## config.mk

```make
export PLATFORM = ihp-sg13g2
export DESIGN_NAME = bc_horner_flat
export DESIGN_NICKNAME = d
export VERILOG_FILES = /design/src/rtl/bc_horner_if.sv /design/src/rtl/bc_horner.sv /design/src/flat_wrapper.sv
export SDC_FILE = /design/constraint.sdc
export NUM_CORES = 1
export LEC_CHECK = 0
export ABC_AREA = 1
export BUFFER_PORTS_ARGS = -buffer_cell sg13g2_buf_4
export CAP_MARGIN = 15
export CORE_AREA = 18 18 81 84
export CTS_BUF_LIST = sg13g2_buf_16
export DETAILED_ROUTE_END_ITERATION = 7
export DIE_AREA = 0 0 99 102
export GPL_TIMING_DRIVEN = 0
export PLACE_DENSITY_LB_ADDON = 0.15
export SYNTH_ARGS = -nofsm -noshare
export SYNTH_HDL_FRONTEND = slang
export SYNTH_SLANG_ARGS = --single-unit
```

## constraint.sdc

```tcl
create_clock -name clk -period 0.85 [get_ports clk]
set_clock_uncertainty 0.15 [all_clocks]
set_input_delay 0.085 -clock clk [delete_from_list [all_inputs] [get_ports clk]]
set_output_delay 0.085 -clock clk [all_outputs]
set_load 0.005 [all_outputs]
```

## src/rtl/bc_horner_if.sv

```systemverilog
// Host/BO-facing bundle of bc_horner: start/busy/done handshake plus the
// control word that drives the BO datapath (loads, operator, mux selects).
interface bc_horner_if;
    logic       start;
    logic       mode;
    logic       busy;
    logic       done;
    logic       LX;
    logic       LH;
    logic       LS;
    logic       H;
    logic [1:0] M0;
    logic [1:0] M1;
    logic [1:0] M2;

    // Host side: issues requests and observes the control word.
    modport master (
        output start, mode,
        input  busy, done, LX, LH, LS, H, M0, M1, M2
    );

    // Controller side: bc_horner itself.
    modport slave (
        input  start, mode,
        output busy, done, LX, LH, LS, H, M0, M1, M2
    );
endinterface

```

## src/rtl/bc_horner.sv

```systemverilog
// bc_horner: Moore controller sequencing the BO datapath through Horner's
// rule. mode 0 evaluates A*X^2 + B*X + C, mode 1 evaluates A*X + C.
//
//   state  | meaning
//   -------+---------------------------------------------
//   IDLE   | waiting for start, all controls low
//   LOAD_X | LX: BO captures X
//   MUL_AX | LH <= X * A
//   ADD_B  | LH <= LH + B            (quadratic only)
//   MUL_X  | LH <= LH * X            (quadratic only)
//   ADD_C  | LS <= LH + C
//   DONE   | one-cycle done pulse, RESULT valid
module bc_horner (
    input  logic        clk,
    input  logic        rst,
    bc_horner_if.slave  bus
);

    typedef enum logic [2:0] {
        IDLE   = 3'd0,
        LOAD_X = 3'd1,
        MUL_AX = 3'd2,
        ADD_B  = 3'd3,
        MUL_X  = 3'd4,
        ADD_C  = 3'd5,
        DONE   = 3'd6
    } state_t;

    state_t state;
    state_t state_nx;
    logic   mode_q;

    // State register; mode is captured only on the edge that accepts start.
    always_ff @(posedge clk or negedge rst) begin
        if (!rst) begin
            state  <= IDLE;
            mode_q <= 1'b0;
        end else begin
            state <= state_nx;
            if (state == IDLE && bus.start) begin
                mode_q <= bus.mode;
            end
        end
    end

    // Next-state and state-decoded control word; nothing depends on inputs
    // except the IDLE transition and the mode branch after MUL_AX.
    always_comb begin
        state_nx = IDLE;
        bus.busy = 1'b0;
        bus.done = 1'b0;
        bus.LX   = 1'b0;
        bus.LH   = 1'b0;
        bus.LS   = 1'b0;
        bus.H    = 1'b0;
        bus.M0   = 2'b00;
        bus.M1   = 2'b00;
        bus.M2   = 2'b00;
        case (state)
            IDLE: begin
                state_nx = bus.start ? LOAD_X : IDLE;
            end
            LOAD_X: begin
                bus.busy = 1'b1;
                bus.LX   = 1'b1;
                state_nx = MUL_AX;
            end
            MUL_AX: begin
                bus.busy = 1'b1;
                bus.H    = 1'b1;
                bus.LH   = 1'b1;
                state_nx = mode_q ? ADD_C : ADD_B;
            end
            ADD_B: begin
                bus.busy = 1'b1;
                bus.M0   = 2'b01;
                bus.M2   = 2'b11;
                bus.LH   = 1'b1;
                state_nx = MUL_X;
            end
            MUL_X: begin
                bus.busy = 1'b1;
                bus.M2   = 2'b11;
                bus.M1   = 2'b01;
                bus.H    = 1'b1;
                bus.LH   = 1'b1;
                state_nx = ADD_C;
            end
            ADD_C: begin
                bus.busy = 1'b1;
                bus.M0   = 2'b10;
                bus.M2   = 2'b11;
                bus.LS   = 1'b1;
                state_nx = DONE;
            end
            DONE: begin
                bus.busy = 1'b1;
                bus.done = 1'b1;
                state_nx = IDLE;
            end
            default: begin
                state_nx = IDLE;
            end
        endcase
    end

endmodule

```

## src/flat_wrapper.sv

```systemverilog
// flat-port wrapper written by rule: the top's interface ports become plain ports
module bc_horner_flat 
  (clk, rst, bus_start, bus_mode, bus_busy, bus_done, bus_LX, bus_LH, bus_LS, bus_H, bus_M0, bus_M1, bus_M2);
  bc_horner_if bus_i ();
  input  logic clk;
  input  logic rst;
  input wire logic [$bits(bus_i.start)-1:0] bus_start;
  input wire logic [$bits(bus_i.mode)-1:0] bus_mode;
  output wire logic [$bits(bus_i.busy)-1:0] bus_busy;
  output wire logic [$bits(bus_i.done)-1:0] bus_done;
  output wire logic [$bits(bus_i.LX)-1:0] bus_LX;
  output wire logic [$bits(bus_i.LH)-1:0] bus_LH;
  output wire logic [$bits(bus_i.LS)-1:0] bus_LS;
  output wire logic [$bits(bus_i.H)-1:0] bus_H;
  output wire logic [$bits(bus_i.M0)-1:0] bus_M0;
  output wire logic [$bits(bus_i.M1)-1:0] bus_M1;
  output wire logic [$bits(bus_i.M2)-1:0] bus_M2;
  assign bus_i.start = bus_start;
  assign bus_i.mode = bus_mode;
  assign bus_busy = bus_i.busy;
  assign bus_done = bus_i.done;
  assign bus_LX = bus_i.LX;
  assign bus_LH = bus_i.LH;
  assign bus_LS = bus_i.LS;
  assign bus_H = bus_i.H;
  assign bus_M0 = bus_i.M0;
  assign bus_M1 = bus_i.M1;
  assign bus_M2 = bus_i.M2;
  bc_horner u_core (.clk(clk), .rst(rst), .bus(bus_i));
endmodule
```

==> impl_metrics.env, run 1 <==
export IMPL_cts_root_buf="buf_16"
export IMPL_critPathMaxFanout=4
export IMPL_vdd_ir_drop_max_v=0.007284
export IMPL_drt_first_pass_iters=4
export IMPL_critPathArrivalTime_ns=0.70
export IMPL_clk_path_buf_depth=2
export IMPL_fin_util_pct=24.75
export IMPL_worst_slack_ns=-0.08926
export IMPL_seqPwrFrac_pct=24.0
export IMPL_worstSetupEndpointType="output port"
export IMPL_h_tree_depth=1
export IMPL_syn_area_um2=477.2
export IMPL_ant_nets=0
export IMPL_cts_buffers=3
export IMPL_multiInputGateArea_um2=221.4
export IMPL_ctsHoldBuffers=0
export IMPL_synth_seq_cells=4
export IMPL_std_cell_rows=17
export IMPL_routabilityCongestion=0.4711
export IMPL_swShare_pct=26.13
export IMPL_critPathKind="reg -> out"
export IMPL_grt_pass1_wl_mm=2.016
export IMPL_routed_wl_mm=1.249
export IMPL_fillCellCount=295
export IMPL_p_leak_nw=196.1
export IMPL_cts_tree="done"
export IMPL_fin_crit_sh_pct=110.5
export IMPL_ios=16
export IMPL_period_needed_ns=0.9393
export IMPL_path_clk_slew_ns=0.02
export IMPL_layout_common_cells="12 x buf_1, 10 x buf_4, 5 x nor2_2, 5 x nand2_1, 5 x buf_2"
export IMPL_area_delta_synth_final_pct=108.0
export IMPL_yosys_top_cells_area="dfrbpq_1 41%, nand2_1 11%, nor2_2 9.1%"
export IMPL_p_int_w=0.001467
export IMPL_hold_viol=0
export IMPL_synth_cell_type_count=15
export IMPL_die_w_um=99
export IMPL_yosys_warnings=1
export IMPL_worstMarginPinSlew_ns=0.1202
export IMPL_max_cap_violations=0
export IMPL_power_density_mw_per_mm2=2002
export IMPL_clkPwrFrac_pct=30.3
export IMPL_final_common_cell="buf_1"
export IMPL_hp_class="in -> reg"
export IMPL_grt_pass1_vias=315
export IMPL_seqCellArea_um2=201.4
export IMPL_dieArea_mm2=0.01010
export IMPL_synth_top_area_share_pct=41.06
export IMPL_vias=278
export IMPL_violations="setup timing"
export IMPL_cp_start_kind="register"
export IMPL_dp_hpwl_um=995.6
export IMPL_clock_sinks=4
export IMPL_synth_top_cell_by_area="dfrbpq_1"
export IMPL_power_share_combinational_pct=45.7
export IMPL_rsz0062_at_grt="yes"
export IMPL_overflow=0
export IMPL_drc_errors=0
export IMPL_fp_dieH_um=102
export IMPL_power_switching_w=0.0005191
export IMPL_tap_cell_count=0
export IMPL_grt_max_degree=7
export IMPL_viasPerCell=4.029
export IMPL_ys_seq_area_share_pct=41.06
export IMPL_required_ns=0.61
export IMPL_core_area_mm2=0.004010
export IMPL_post_route_cells_drive_above_1_share_pct=56.52
export IMPL_status="finished, violations left"
export IMPL_fin_nets=75
export IMPL_finalSetupViolCount=13
export IMPL_start_util_pct=11.90
export IMPL_post_drt_wl_per_cell_um=18.10
export IMPL_drv_fanout=0
export IMPL_io_buffer_count=14
export IMPL_slew_violations=0
export IMPL_diodes=0
export IMPL_grt_antenna_before_repair=0
export IMPL_worstSkewPairLatency_ns=0.11
export IMPL_syn_nets=42
export IMPL_synthCells=38
export IMPL_grt_total_usage_pct=1.940
export IMPL_drt_iter0_drc=19
export IMPL_total_power_w=0.001987
export IMPL_relSlewSlack_pct=95.21
export IMPL_syn_area_per_cell_um2=12.56
export IMPL_fmax_ghz=1.065
[through the flow]
| stage | std cells | setup WS (ns) | instance area (um2) | setup TNS [ns] | hold WS [ns] |
|---|---|---|---|---|---|
| 2_1_floorplan | 38 | 0.07730 | 477.2 | 0 | 0.03201 |
| 5_1_grt | 69 | -0.1431 | 992.5 | -1.470 | 0.009336 |
| 3_3_place_gp | 52 | -0.06881 | 680.4 | -0.2094 | 0.1290 |
| 6_report | 69 | -0.08926 | 992.5 | -0.6793 | 0.003033 |
| 3_5_place_dp | 52 | -0.07252 | 680.4 | -0.2178 | 0.1280 |
| 4_1_cts | 69 | -0.1025 | 961.6 | -0.8602 | 0.005198 |
[layout make-up]
type | instances | share of cell area [%]
timing repair buffer | 28 | 35.28
multi-input combinational | 23 | 22.30
sequential | 4 | 20.29
clock buffer | 3 | 13.71
inverter | 7 | 5.484
buffer | 3 | 2.194
tie | 1 | 0.7313
[power by group through the flow]
| stage | Sequential, W | Clock [W] | Combinational [W] |
|---|---|---|---|
| after floorplan | 0.000442 | 0 | 0.000281 |
| after global placement | 0.000463 | 0 | 0.000640 |
| after detailed placement | 0.000463 | 0 | 0.000640 |
| after CTS | 0.000477 | 0.000608 | 0.000877 |
| after global routing | 0.000493 | 0.000615 | 0.00101 |
| final | 0.000477 | 0.000601 | 0.000908 |
[Yosys cell counts, drive strengths merged]
library cell and count:
buf 3, dfrbpq 4, inv 7, nand2 7
nand2b 1, nand3 2, nand4 1, nor2 6
nor2b 1, nor3 2, o21ai 3, tielo 1
[per-layer routing]
layer   GRT usage, %  wire (um)  up-vias
Metal1             -          -      182
Metal2         5.454        801       96
Metal3         2.601        447        0
Metal4             0          0        0
Metal5             0          0        -
[sequential cells by signal (all words and copies together) (netlist names)]
register	count
u_core.state	3
u_core.mode_q	1
[kinds of logic after synthesis]
family,synth area share [%]
and+or+nand+nor,37.64
AOI/OAI and AO/OA,5.703
DFF,41.06
other,1.521
buffers and inverters,14.07
[worst max-delay path, cell delays in order, from the launching register on]
cell,delay [ns]
dfrbpq_2,0.21
nand2_2,0.07
nor2_2,0.09
nor2b_2,0.05
inv_2,0.03
buf_1,0.06
buf_4,0.08
[path summary, 6_finish.rpt]
kind | startpoint | end | slack [ns] | depth (start not counted)
worst max register to register | u_core.state[1]$_DFF_PN0_ | u_core.mode_q$_DFFE_PN0P_ | -0.05 | 6
min in group asynchronous | rst | u_core.state[1]$_DFF_PN0_ | 0.01 | 1
worst max-delay path | u_core.state[1]$_DFF_PN0_ | bus_M2[1] | -0.09 | 6
worst min-delay path | bus_mode | u_core.mode_q$_DFFE_PN0P_ | 0.003 | 3
max in group asynchronous | rst | u_core.state[0]$_DFF_PN0_ | 0.52 | 1
worst min register to register | u_core.mode_q$_DFFE_PN0P_ | u_core.state[1]$_DFF_PN0_ | 0.14 | 1
[timing repair]
item,4_1_cts,5_1_grt
endpoints found under the setup margin,12,15
setup buffers,15,3
resized for setup,12,7
pin swaps,7,5
No activity file was read; power rests on OpenSTA's default activity.
==> inputs of run 2 (changes only) <==
BUFFER_PORTS_ARGS = -buffer_cell sg13g2_buf_1   (was -buffer_cell sg13g2_buf_4)
==> run 2 against run 1 <==
Highest routed layer unchanged. Core utilization fell by 3.3 points. Clock power increased by 0.7%. Critical endpoint unchanged. First-iteration DRC count fell by 37%. Count of clock-buffer cells in the layout stayed put. Sequential share of layout area increased by 3.1 points. The flow still finishes with violations (setup timing). Worst setup slack improved by 0.024 ns. Wire length fell by 2.2%.
==> impl_metrics.env, run 2 (synthesis results as in run 1) <==
export IMPL_layout_common_cells="21 x buf_1, 8 x buf_2, 5 x nor2_2, 5 x nand2_1"
export IMPL_seqPwrFrac_pct=27.8
export IMPL_ios=16
export IMPL_critPathKind="reg -> out"
export IMPL_grt_antenna_before_repair=0
export IMPL_routed_wl_mm=1.221
export IMPL_clkPwrFrac_pct=35.1
export IMPL_cts_tree="done"
export IMPL_die_w_um=99
export IMPL_drt_first_pass_iters=3
export IMPL_area_delta_synth_final_pct=80.23
export IMPL_cp_startpoint="u_core.state[0]$_DFF_PN0_"
export IMPL_rr_startpoint="u_core.state[1]$_DFF_PN0_"
export IMPL_h_tree_depth=1
export IMPL_max_cap_violations=0
export IMPL_required_ns=0.61
export IMPL_fin_crit_sh_pct=107.7
export IMPL_worstSkewPairLatency_ns=0.11
export IMPL_r2r_slack_ns=-0.03
export IMPL_tap_cell_count=0
export IMPL_dieArea_mm2=0.01010
export IMPL_critPathMaxFanout=6
export IMPL_final_common_cell="buf_1"
export IMPL_power_switching_w=0.0004843
export IMPL_start_util_pct=11.90
export IMPL_diodes=0
export IMPL_clk_path_buf_depth=2
export IMPL_power_share_combinational_pct=37.1
export IMPL_cts_buffers=3
export IMPL_multiInputGateArea_um2=221.4
export IMPL_status="finished, violations left"
export IMPL_power_density_mw_per_mm2=2004
export IMPL_drv_fanout=0
export IMPL_grt_pass1_wl_mm=2.109
export IMPL_fin_nets=74
export IMPL_worst_r2r_cell_count=6
export IMPL_routabilityCongestion=0.4713
export IMPL_worst_slack_ns=-0.06512
export IMPL_worstMarginPinSlew_ns=0.1253
export IMPL_finalSetupViolCount=10
export IMPL_grt_total_usage_pct=2.023
export IMPL_violations="setup timing"
export IMPL_io_buffer_count=14
export IMPL_vdd_ir_drop_max_v=0.02150
export IMPL_total_power_w=0.001723
export IMPL_std_cell_rows=17
export IMPL_swShare_pct=28.10
export IMPL_critPathArrivalTime_ns=0.68
export IMPL_core_area_mm2=0.004010
export IMPL_rsz0062_at_grt="yes"
export IMPL_post_route_cells_drive_above_1_share_pct=39.71
export IMPL_drt_iter0_drc=12
export IMPL_cts_root_buf="buf_16"
export IMPL_fmax_ghz=1.093
export IMPL_hold_viol=0
export IMPL_relSlewSlack_pct=95.00
export IMPL_grt_max_degree=8
export IMPL_rr_endpoint="u_core.state[0]$_DFF_PN0_"
export IMPL_p_int_w=0.001239
export IMPL_clock_sinks=4
export IMPL_cp_start_kind="register"
export IMPL_ant_nets=0
export IMPL_p_leak_nw=199.8
export IMPL_critPathCapture="bus_M2[1]"
export IMPL_path_clk_slew_ns=0.02
export IMPL_viasPerCell=4.368
export IMPL_largest_reg_flops=3
export IMPL_timing_hold_ws_ns=0.009671
export IMPL_fp_dieH_um=102
export IMPL_dp_hpwl_um=973.8
export IMPL_drc_errors=0
export IMPL_fillCellCount=304
export IMPL_worstSetupEndpointType="output port"
export IMPL_vias=297
export IMPL_period_needed_ns=0.9151
export IMPL_largest_register="u_core.state"
export IMPL_fin_util_pct=21.45
export IMPL_grt_pass1_vias=328
export IMPL_hp_class="in -> reg"
export IMPL_post_drt_wl_per_cell_um=17.96
export IMPL_tns_ns=-0.3145
export IMPL_top_regs="u_core.state: 3 flops, u_core.mode_q: 1 flops"
export IMPL_seqCellArea_um2=201.4
export IMPL_slew_violations=0
export IMPL_overflow=0
[run 2: cell count changes in the layout (fill, tap and decap cells not counted), sizes merged]
| cell | change |
|---|---|
| buf | -2 |
| dlygate4sd3 | +1 |
[run 2: power by group through the flow]
stage / Clock (W) / Sequential (W) / Combinational (W)
after floorplan: 0 / 0.000442 / 0.000281
after global placement: 0 / 0.000464 / 0.000470
after detailed placement: 0 / 0.000463 / 0.000467
after CTS: 0.000609 / 0.000481 / 0.000621
after global routing: 0.000619 / 0.000492 / 0.000751
final: 0.000605 / 0.000480 / 0.000639
[run 2: final cells by class]
cell class | instances | share of cell area [%]
multi-input cells | 23 | 25.74
repair buffers | 27 | 25.53
flip-flops and latches | 4 | 23.42
clock buffers | 3 | 15.82
inverters | 7 | 6.118
plain buffers | 3 | 2.532
tie cells | 1 | 0.8439
[run 2: through the flow]
stage               cell area (um2)  std cells  setup slack [ns]
finish                        860.0         68          -0.06512
global route                  860.0         68           -0.1295
CTS                           832.8         66          -0.08165
detailed placement            578.8         52          -0.05937
global placement              578.8         52          -0.06002
floorplan                     477.2         38           0.07730
[run 2: metal layers]
metal / track usage [%] / routed length [um]
Metal2: 5.783 / 784
Metal3: 2.638 / 436
Metal5: 0 / 0
Metal4: 0 / 0
[run 2: critical path: stages, from the launching register on]
cell,delay (ns)
dfrbpq_2,0.22
nand2_2,0.07
nor2_2,0.08
nor2b_2,0.05
inv_2,0.03
buf_1,0.06
buf_2,0.07
[run 2: worst min path at each step]
stage / slack [ns] / cells after the start / end / startpoint
2_1_floorplan: 0.03 / 0 / u_core.mode_q$_DFFE_PN0P_ / rst
5_1_grt: 0.04 / 3 / u_core.mode_q$_DFFE_PN0P_ / bus_start
6_report: 0.01 / 3 / u_core.mode_q$_DFFE_PN0P_ / bus_start
3_5_place_dp: 0.12 / 3 / u_core.mode_q$_DFFE_PN0P_ / bus_mode
4_1_cts: 0.01 / 3 / u_core.mode_q$_DFFE_PN0P_ / bus_start
3_3_place_gp: 0.13 / 3 / u_core.mode_q$_DFFE_PN0P_ / bus_mode
[run 2: repair_timing]
item / 4_1_cts / 5_1_grt
pin swaps: 6 / 5
hold buffers: 1 / 0
setup endpoints to repair: 11 / 14
endpoints found under the hold margin: 1 / 0
setup buffers: 10 / 3
resized for setup: 12 / 5
gates cloned: 0 / 0
